--- config.mk ---
export PLATFORM = asap7
export DESIGN_NAME = debounce_sync_array
export DESIGN_NICKNAME = d
export VERILOG_FILES = /design/src/rtl/debounce_pkg.sv /design/src/rtl/debounce_channel.sv /design/src/rtl/debounce_sync_array.sv
export SDC_FILE = /design/constraint.sdc
export NUM_CORES = 1
export LEC_CHECK = 0
export ABC_AREA = 1
export BUFFER_PORTS_ARGS = -buffer_cell BUFx2_ASAP7_75t_R
export CELL_PAD_IN_SITES_DETAIL_PLACEMENT = 0
export CELL_PAD_IN_SITES_GLOBAL_PLACEMENT = 1
export CORE_UTILIZATION = 30
export CORNER = TC
export DETAILED_ROUTE_END_ITERATION = 8
export PLACE_DENSITY_LB_ADDON = 0.08
export RECOVER_POWER = 100
export SLEW_MARGIN = 15
export SYNTH_ARGS = -nofsm -noshare
export SYNTH_HDL_FRONTEND = slang
export SYNTH_SLANG_ARGS = --single-unit
--- constraint.sdc ---
# times in ps, capacitances in fF
create_clock -name clk -period 210 [get_ports clk]
set_clock_uncertainty 15 [all_clocks]
set_input_delay 31.5 -clock clk [delete_from_list [all_inputs] [get_ports clk]]
set_output_delay 31.5 -clock clk [all_outputs]
set_load 10 [all_outputs]
--- src/rtl/debounce_pkg.sv ---
// Shared constants and helper functions for the multi-channel input debouncer.
package debounce_pkg;

   localparam int DEF_CHANNELS    = 1;
   localparam int DEF_SYNC_STAGES = 2;
   localparam int DEF_CNT_WIDTH   = 7;
   localparam int DEF_PRESCALE    = 1;

   // Terminal count of a stability counter of the given width.
   function automatic int cnt_max(input int width);
      return (1 << width) - 1;
   endfunction

   // Width of the shared prescaler; never narrower than one bit.
   function automatic int presc_width(input int prescale);
      return (prescale <= 2) ? 1 : $clog2(prescale);
   endfunction

endpackage

--- src/rtl/debounce_channel.sv ---
// One debounced channel: synchroniser, stability counter, registered level, edge pulses and busy.
module debounce_channel
   import debounce_pkg::*;
#(
   parameter int   SYNC_STAGES = DEF_SYNC_STAGES,
   parameter int   CNT_WIDTH   = DEF_CNT_WIDTH,
   parameter logic RST_VALUE   = 1'b0
) (
   input  logic clk,
   input  logic rst,
   input  logic tick_i,
   input  logic din_i,
   output logic dout_o,
   output logic rise_o,
   output logic fall_o,
   output logic busy_o
);

   localparam logic [CNT_WIDTH-1:0] CNT_MAX = CNT_WIDTH'(cnt_max(CNT_WIDTH));

   logic [SYNC_STAGES-1:0] sync_q, sync_d;
   logic [CNT_WIDTH-1:0]   cnt_q, cnt_d;
   logic                   dout_q, dout_d;
   logic                   rise_q, rise_d;
   logic                   fall_q, fall_d;
   logic                   busy_q, busy_d;
   logic                   s;

   assign s = sync_q[SYNC_STAGES-1];

   always_comb begin
      sync_d = {sync_q[SYNC_STAGES-2:0], din_i};
      cnt_d  = cnt_q;
      dout_d = dout_q;
      rise_d = 1'b0;
      fall_d = 1'b0;
      // A toggle needs a mismatch that is still present at the terminal count.
      if (s == dout_q) begin
         cnt_d = '0;
      end else if (tick_i) begin
         if (cnt_q == CNT_MAX) begin
            dout_d = s;
            cnt_d  = '0;
            rise_d = s;
            fall_d = ~s;
         end else begin
            cnt_d = cnt_q + 1'b1;
         end
      end
      busy_d = (cnt_d != '0);
   end

   always_ff @(posedge clk) begin
      if (rst) begin
         sync_q <= {SYNC_STAGES{RST_VALUE}};
         cnt_q  <= '0;
         dout_q <= RST_VALUE;
         rise_q <= 1'b0;
         fall_q <= 1'b0;
         busy_q <= 1'b0;
      end else begin
         sync_q <= sync_d;
         cnt_q  <= cnt_d;
         dout_q <= dout_d;
         rise_q <= rise_d;
         fall_q <= fall_d;
         busy_q <= busy_d;
      end
   end

   assign dout_o = dout_q;
   assign rise_o = rise_q;
   assign fall_o = fall_q;
   assign busy_o = busy_q;

endmodule

--- src/rtl/debounce_sync_array.sv ---
// Array of independent debounced input channels sharing one count-enable tick.
// Optional shared prescaler enabled by defining DEBOUNCE_PRESCALER_EN.
module debounce_sync_array
   import debounce_pkg::*;
#(
   parameter int   CHANNELS    = DEF_CHANNELS,
   parameter int   SYNC_STAGES = DEF_SYNC_STAGES,
   parameter int   CNT_WIDTH   = DEF_CNT_WIDTH,
   parameter logic RST_VALUE   = 1'b0,
   parameter int   PRESCALE    = DEF_PRESCALE
) (
   input  logic                clk,
   input  logic                rst,
   input  logic [CHANNELS-1:0] din,
   output logic [CHANNELS-1:0] dout,
   output logic [CHANNELS-1:0] rise,
   output logic [CHANNELS-1:0] fall,
   output logic [CHANNELS-1:0] busy
);

   logic tick;

`ifdef DEBOUNCE_PRESCALER_EN
   localparam int PW = presc_width(PRESCALE);

   logic [PW-1:0] presc_q, presc_d;

   assign tick = (presc_q == PW'(PRESCALE - 1));

   always_comb begin
      presc_d = tick ? '0 : presc_q + 1'b1;
   end

   always_ff @(posedge clk) begin
      if (rst) begin
         presc_q <= '0;
      end else begin
         presc_q <= presc_d;
      end
   end
`else
   assign tick = 1'b1;
`endif

   for (genvar g = 0; g < CHANNELS; g++) begin : g_ch
      debounce_channel #(
         .SYNC_STAGES (SYNC_STAGES),
         .CNT_WIDTH   (CNT_WIDTH),
         .RST_VALUE   (RST_VALUE)
      ) u_ch (
         .clk    (clk),
         .rst    (rst),
         .tick_i (tick),
         .din_i  (din[g]),
         .dout_o (dout[g]),
         .rise_o (rise[g]),
         .fall_o (fall[g]),
         .busy_o (busy[g])
      );
   end

endmodule

==> reports/metrics.yaml, run 1 <==
status: "completed"
area_delta_synth_final_pct: 27.31
cpMaxStageDelayCell: "DFFHQNx1"
power_density_mw_per_mm2: 12190
syn_area_per_cell_sq_um: 0.1386
grt_pass1_wl_um: 185
wl_per_cell_um: 0.8624
synth_comb_area_leader: "simple AND/OR/NAND/NOR gates"
yosysWarnings: 1
routed_wl_um: 94
place.gp.congestion: 0.4929
rr_worst_depth: 5
tns_ps: 0
cts_root_buffer: "BUFx2"
dpl-instance-area_sq_um: 9.652
async_flop_share: 0
clkSinkCount: 13
rrSetupSlack_ps: 13
n_antenna_cell: 0
report.power.total_mw: 0.1226
grt.total_usage: 0.02992
post-synth-top-count-cell: "DFFHQNx1"
grt.overflow.total: 0
whs_ps: 6.717
finalCritPeriodShare: 0.9470
cts_buffers: 3
fin_crit_ps: 198.9
start_util: 0.3203
clock.fmax_mhz: 5028
synth_common_cells: "DFFHQNx1 (13), INVx1 (11), NOR2x1 (7)"
path_clk_slew_ps: 23
crit_arrival_ps: 152
synthAdderAreaFrac: 0
rsz0062_at_grt: "false"
vias: 459
power_leakage_nw: 8.120
timing.rr.start: "g_ch[0].u_ch.cnt_q[1]"
setup_violations: 0
cp_cell_sequence: "INVx1 > BUFx3"
cp_num_cells: 2
synth_cell_types: 14
startpoint: "g_ch[0].u_ch.dout_o"
cp_max_fo: 2
worstPathRequired_ps: 164
hp-class: "input pin to register"
drt_iter0_drc: 3
syn_area_sq_um: 7.902
syn_inst: 57
synth_fp_nets: 60
fin_nets: 77
drive_above_1_share: 0.3562
core_sq_um: 24.67
yosys_register_bits: 13
yosysSeqAreaShare: 0.4797
io_pins: 7
endpoint: "dout"
fin_area_sq_um: 10.06
clk_latency_ps: 41
row_count: 18
slowest_delay_ps: 57
synth_xor_area_frac: 0.04059
drt-vias-per-instance: 4.211
antenna_left: 0
synth_top_area_share: 0.4797
worstMarginPinSlew_ps: 50.56
timing.slew.headroom: 0.8420
irDropWorstVdd_mv: 3.756
synth_compound_area_frac: 0.1033
htreeDepth: 1
grt_max_degree: 9
die-area_sq_um: 50.87
worst_setup_path_end_kind: "output pin"
port_buffers: 6
die_y_um: 7.132
fp.dieW_um: 7.132
cp_top_family: "flip-flops"
r2r_end: "g_ch[0].u_ch.cnt_q[5]"
startpoint_type: "register"
max-cap-violations: 0
yosys.area.top_type: "DFFHQNx1"
synthSimpleGateAreaFrac: 0.3081
final_hold_viol_count: 0
drcViolationCount: 0
synthFlopType: "DFFHQNx1"
clk_path_buf_depth: 2
drv_slew: 0
worstSetupPathType: "register to output pin"
grt_pass1_vias: 461
cts_tree: "built"
crit_buf_inv: 2
dpl.hpwl_um: 76.60
synth_top_cells_by_area: "DFFHQNx1 (48%), NOR2x1 (7.7%), INVx1 (6.1%)"
first_pass_iters: 2
-- final cells by class --
type                            count  area [sq um]
Sequential cell                    13         3.791
Clock buffer                        4        0.2916
Multi-Input combinational cell     32         3.455
Fill cell                         136         14.61
Tap cell                           36         1.050
Timing Repair Buffer               12        0.9331
Inverter                           12        0.5395
-- per-stage QoR --
step           setup slack [ps]    util  std cells
3_5_place_dp              13.24  0.3913        102
6_report                  11.13  0.4078        109
3_3_place_gp              17.07  0.3913        102
2_1_floorplan             16.37       -         57
4_1_cts                   2.454  0.4119        109
5_1_grt                   4.615  0.4078        109
-- repair_timing --
action / in CTS / in global routing
hold buffers: 3 / 0
setup endpoints to repair: 0 / 1
endpoints found under the hold margin: 3 / 0
gates resized for setup: 0 / 1
setup buffers: 0 / 0
-- report_power, final --
group | switching, mW | total, mW | internal [mW]
sequential | 0.000561 | 0.0741 | 0.0736
combinational | 0.00307 | 0.00567 | 0.00259
clock | 0.0235 | 0.0428 | 0.0193
total | 0.0271 | 0.123 | 0.0955
-- worst min-delay path, cell delays in order --
cell and delay [ps]:
BUFx2 13, BUFx2 23, AOI21x1 10
-- cell families (layout without fill, tap and decap cells) --
| logic type | Yosys count | in the layout |
|---|---|---|
| compound gates | 7 | 7 |
| flops | 13 | 13 |
| xor+xnor | 2 | 2 |
| buf+inv | 12 | 28 |
| simple gates | 23 | 23 |
-- sequential cells by signal (all words and copies together), names as in the netlist --
| signal | flops |
|---|---|
| g_ch.u_ch.cnt_q | 7 |
| g_ch.u_ch.sync_q | 2 |
| g_ch.u_ch.busy_o | 1 |
| g_ch.u_ch.dout_o | 1 |
| g_ch.u_ch.fall_o | 1 |
| g_ch.u_ch.rise_o | 1 |
-- worst min path at each step --
| stage | from | end | slack [ps] | depth (start not counted) |
|---|---|---|---|---|
| detailed placement | g_ch[0].u_ch.sync_q[0] | g_ch[0].u_ch.sync_q[1] | 35 | 1 |
| global placement | g_ch[0].u_ch.sync_q[0] | g_ch[0].u_ch.sync_q[1] | 34 | 1 |
| finish | rst | g_ch[0].u_ch.dout_o | 7 | 3 |
| floorplan | rst | g_ch[0].u_ch.dout_o | 11 | 1 |
| CTS | rst | g_ch[0].u_ch.dout_o | 6 | 3 |
| global route | rst | g_ch[0].u_ch.dout_o | 6 | 3 |
-- layout by cell type, fill, tap and decap left out, drive strengths merged --
cell type	n
AND2	3
AND3	3
AOI21	3
BUF	16
DFFHQN	13
INV	12
NAND2	6
NOR2	10
NOR3	1
OAI21	4
XNOR2	1
XOR2	1
-- metal layers --
layer  routed length (um)  share of wire  vias up  track usage
M7                      0              0        -            0
M6                      0              0        0            0
M5                      5          0.053        0      0.02198
M4                      7          0.074        8      0.01820
M3                     41           0.44       14      0.04654
M2                     39           0.41      236      0.06339
M1                      -              -      201            -
(Power assumes the default switching activity.)
==> run 2, diff against run 1 <==
--- a/config.mk
+++ b/config.mk
@@ -7,8 +7,6 @@
 export LEC_CHECK = 0
 export ABC_AREA = 1
 export BUFFER_PORTS_ARGS = -buffer_cell BUFx2_ASAP7_75t_R
-export CELL_PAD_IN_SITES_DETAIL_PLACEMENT = 0
-export CELL_PAD_IN_SITES_GLOBAL_PLACEMENT = 1
 export CORE_UTILIZATION = 30
 export CORNER = TC
 export DETAILED_ROUTE_END_ITERATION = 8
==> run 2 against run 1 <==
Compared with the run above:
- cell area up 0.58%
- flip-flop and latch count unchanged
- total power up 0.35%
- maximum frequency down 1.3%
- critical path type unchanged
- largest power group unchanged
- non-clock buffer count unchanged
==> reports/metrics.yaml, run 2 (synthesized netlist as in run 1, its figures left out) <==
cp_max_fo: 2
cp_cell_sequence: "INVx1 > BUFx3"
clk_latency_ps: 41
finalCritPeriodShare: 0.9599
cts_setup_buffers: 0
layout_setup_ws_ps: 8.411
grt.overflow.total: 0
largest_reg_flops: 7
worstMarginPinSlew_ps: 50.27
final_common_cell: "DFFHQNx1"
grt_max_degree: 9
core_sq_um: 24.67
drive_above_1_share: 0.3699
htreeDepth: 1
die-area_sq_um: 50.87
timing.slew.headroom: 0.8429
n_fill_cell: 133
crit_arrival_ps: 155
worstPathRequired_ps: 164
tns_ps: 0
fp.dieW_um: 7.132
power_density_mw_per_mm2: 12160
row_count: 18
grt_pass1_wl_um: 185
irDropWorstVdd_mv: 3.070
rsz0062_at_grt: "false"
n_antenna_cell: 0
pre_cts_ws_ps: 15.89
m3_length_um: 48
slowest_delay_ps: 58
wl_per_cell_um: 0.9174
dpl-instance-area_sq_um: 9.652
area_delta_synth_final_pct: 28.05
io_pins: 7
cts_tree: "built"
die_y_um: 7.132
regMostFlops: "g_ch.u_ch.cnt_q"
cts_root_buffer: "BUFx2"
cpMaxStageDelayCell: "DFFHQNx1"
m2Wirelength_um: 40
clkSinkCount: 13
final_core_util: 0.4102
first_pass_iters: 1
placed_cells: 102
routed_wl_um: 100
setup_violations: 0
hp-class: "input pin to register"
power_leakage_nw: 8.204
drv_slew: 0
whs_ps: 6.775
grt_pass1_vias: 483
wl_m4_um: 8
drt_iter0_drc: 0
worst_setup_path_end_kind: "output pin"
path_clk_slew_ps: 24
grt.total_usage: 0.02976
dpl.hpwl_um: 75.20
final_cells: 109
status: "completed"
startpoint_type: "register"
drcViolationCount: 0
worstSetupPathType: "register to output pin"
antenna_left: 0
start_util: 0.3203
max-cap-violations: 0
fin_crit_ps: 201.6
clock.fmax_mhz: 4961
place.gp.congestion: 0.4912
cts_buffers: 3
clk_path_buf_depth: 2
final_cell_mix: "DFFHQNx1 (13), BUFx2 (12), INVx1 (11), NOR2x1 (8)"
report.power.total_mw: 0.1231
final_hold_viol_count: 0
top_regs: "g_ch.u_ch.cnt_q x7, g_ch.u_ch.sync_q x2"
port_buffers: 6
drt-vias-per-instance: 4.174
vias: 455
fin_area_sq_um: 10.12
fin_nets: 77
==> run 2: timing repair <==
item,CTS,global route
endpoints found under the hold margin,3,0
setup endpoints to repair,0,1
hold buffers,3,0
resized for setup,0,1
==> run 2: critical path: cells and delay by family, from the launching register on <==
kind / cells / cell delay (ps)
buffers and inverters: 2 / 55
DFF: 1 / 58
==> run 2: area by class of cell <==
| class | count | area, sq um | area share |
|---|---|---|---|
| inverter | 12 | 0.5395 | 0.05331 |
| tap | 36 | 1.050 | 0.1037 |
| sequential | 13 | 3.791 | 0.3746 |
| timing repair buffer | 12 | 0.9331 | 0.09222 |
| multi-input combinational | 32 | 3.514 | 0.3473 |
| clock buffer | 4 | 0.2916 | 0.02882 |
==> run 2: worst paths after layout <==
path / start / endpoint / slack, ps / depth (start not counted)
worst max-delay path: g_ch[0].u_ch.dout_o / dout / 8 / 2
worst min-delay path: rst / g_ch[0].u_ch.dout_o / 7 / 3
worst max register to register: g_ch[0].u_ch.cnt_q[1] / g_ch[0].u_ch.rise_o / 14 / 5
worst min register to register: g_ch[0].u_ch.sync_q[0] / g_ch[0].u_ch.sync_q[1] / 34 / 1
==> run 2: report_power, final <==
group          switching [mW]  leakage (nW)  total, mW  internal (mW)
clock network          0.0238         0.273     0.0431         0.0193
logic                 0.00319          5.07    0.00579        0.00260
registers            0.000575          2.86     0.0741         0.0736
==> run 2: per-layer routing <==
| layer | track usage | up-vias | part of all wire |
|---|---|---|---|
| M2 | 0.05138 | 237 | 0.40 |
| M7 | 0 | - | 0 |
| M3 | 0.05535 | 11 | 0.48 |
| M4 | 0.02151 | 6 | 0.080 |
| M1 | - | 201 | - |
| M5 | 0.01944 | 0 | 0.040 |
| M6 | 0 | 0 | 0 |
==> run 3, diff against run 2 <==
--- a/config.mk
+++ b/config.mk
@@ -7,6 +7,8 @@
 export LEC_CHECK = 0
 export ABC_AREA = 1
 export BUFFER_PORTS_ARGS = -buffer_cell BUFx2_ASAP7_75t_R
+export CORE_ASPECT_RATIO = 1.2
+export CORE_MARGIN = 1.2
 export CORE_UTILIZATION = 30
 export CORNER = TC
 export DETAILED_ROUTE_END_ITERATION = 8
==> constraint.sdc (replaced) <==
# times in ps, capacitances in fF
create_clock -name clk -period 210 [get_ports clk]
set_clock_uncertainty 15 [all_clocks]
set_input_delay 42 -clock clk [delete_from_list [all_inputs] [get_ports clk]]
set_output_delay 42 -clock clk [all_outputs]
set_load 10 [all_outputs]
==> run 3 against run 2 <==
Compared with the run above:
- sequential power is essentially flat
- via count shrank 5.1%
- final cell count grew 1.8%
- first-iteration DRC count grew 5
- worst setup slack lost 0.12 ps
- routed wire length grew 1.0%
- critical path type unchanged
- largest power group unchanged
==> reports/metrics.yaml, run 3 (synthesized netlist as in run 1, its figures left out) <==
irDropWorstVdd_mv: 3.385
drt-vias-per-instance: 3.892
power_leakage_nw: 8.301
dpl.hpwl_um: 78
clkSinkCount: 13
cp_max_fo: 2
clk_latency_ps: 41
worstSetupPathType: "register to output pin"
slowest_delay_ps: 61
htreeDepth: 1
final_common_cell: "DFFHQNx1"
drcViolationCount: 0
row_count: 20
cts_buffers: 3
worstPathRequired_ps: 153
cts_root_buffer: "BUFx2"
vias: 432
cts_tree: "built"
final_hold_viol_count: 0
path_clk_slew_ps: 24
cpMaxStageDelayCell: "DFFHQNx1"
setup_violations: 0
rsz0062_at_grt: "false"
tns_ps: 0
startpoint_type: "register"
grt.total_usage: 0.02641
status: "completed"
die_y_um: 8.022
fp.dieW_um: 7.085
crit_buf_inv: 2
whs_ps: 1.680
layout_setup_ws_ps: 8.289
timing.slew.headroom: 0.8406
drt_iter0_drc: 5
n_fill_cell: 147
io_pins: 7
clock.fmax_mhz: 4958
top_regs: "g_ch.u_ch.cnt_q x7, g_ch.u_ch.sync_q x2"
fin_crit_ps: 201.7
antenna_left: 0
worst_setup_path_end_kind: "output pin"
fin_nets: 75
cp_cell_sequence: "INVx2 > BUFx6f"
power_density_mw_per_mm2: 12040
grt_pass1_vias: 472
wl_per_cell_um: 0.9099
die-area_sq_um: 56.84
pre_cts_ws_ps: 13.89
crit_arrival_ps: 145
grt_max_degree: 9
multi_input_comb_area_sq_um: 3.514
finalCritPeriodShare: 0.9605
area_delta_synth_final_pct: 28.60
start_util: 0.3188
grt.overflow.total: 0
clk_path_buf_depth: 2
routed_wl_um: 101
drv_slew: 0
hp-class: "input pin to register"
final-seq-area_sq_um: 3.791
grt_pass1_wl_um: 184
largest_reg_flops: 7
max-cap-violations: 0
n_antenna_cell: 0
first_pass_iters: 2
final_cell_mix: "DFFHQNx1 (13), INVx1 (10), BUFx2 (10), NOR2x1 (8), OAI21x1 (4)"
worstMarginPinSlew_ps: 51.00
cp_top_family: "flip-flops"
regMostFlops: "g_ch.u_ch.cnt_q"
port_buffers: 6
drive_above_1_share: 0.3662
core_sq_um: 24.79
place.gp.congestion: 0.4606
-- run 3: changes by cell type in the layout (fill, tap and decap cells not counted) --
cell,before,now
BUFx3,4,3
INVx2,1,2
BUFx6f,0,1
INVx1,11,10
BUFx2,12,10
-- run 3: path summary, 6_finish.rpt --
path | depth (start not counted) | endpoint | start | slack (ps)
max | 2 | dout | g_ch[0].u_ch.dout_o | 8
min | 2 | g_ch[0].u_ch.dout_o | rst | 2
max reg2reg | 5 | g_ch[0].u_ch.rise_o | g_ch[0].u_ch.cnt_q[1] | 12
min reg2reg | 1 | g_ch[0].u_ch.sync_q[1] | g_ch[0].u_ch.sync_q[0] | 34
-- run 3: what timing repair did --
action / CTS / global route
setup endpoints to repair: 1 / 1
hold buffers: 1 / 0
resized for setup: 3 / 1
hold endpoints to repair: 1 / 0
setup buffers: 0 / 0
-- run 3: final cells by class --
type	count	share of cell area
sequential	13	0.3730
clock buffer	4	0.02869
inverter	12	0.05452
timing repair buffer	10	0.08321
multi-input combinational	32	0.3458
tap	40	0.1148
-- run 3: through the flow --
stage	utilization	area [sq um]	std cells	total power, mW
after floorplan	-	7.902	57	0.08031
after global placement	0.3941	9.769	106	0.08216
after detailed placement	0.3941	9.769	106	0.08218
after CTS	0.4118	10.21	111	0.1236
after global routing	0.4100	10.16	111	0.1264
final	0.4100	10.16	111	0.1224
-- run 3: routing by layer --
| metal | share of wire | routed length, um | global-route usage | up-vias |
|---|---|---|---|---|
| M4 | 0.079 | 8 | 0.01834 | 6 |
| M3 | 0.42 | 42 | 0.04621 | 14 |
| M7 | 0 | 0 | 0 | - |
| M2 | 0.46 | 46 | 0.05153 | 215 |
| M5 | 0.030 | 3 | 0.01522 | 0 |
| M6 | 0 | 0 | 0 | 0 |
| M1 | - | - | - | 197 |
-- run 3: power by group --
part	total (mW)	switching, mW	internal, mW
Sequential	0.0741	0.000588	0.0736
Combinational	0.00517	0.00303	0.00213
Clock	0.0431	0.0237	0.0193
Total	0.122	0.0273	0.0950
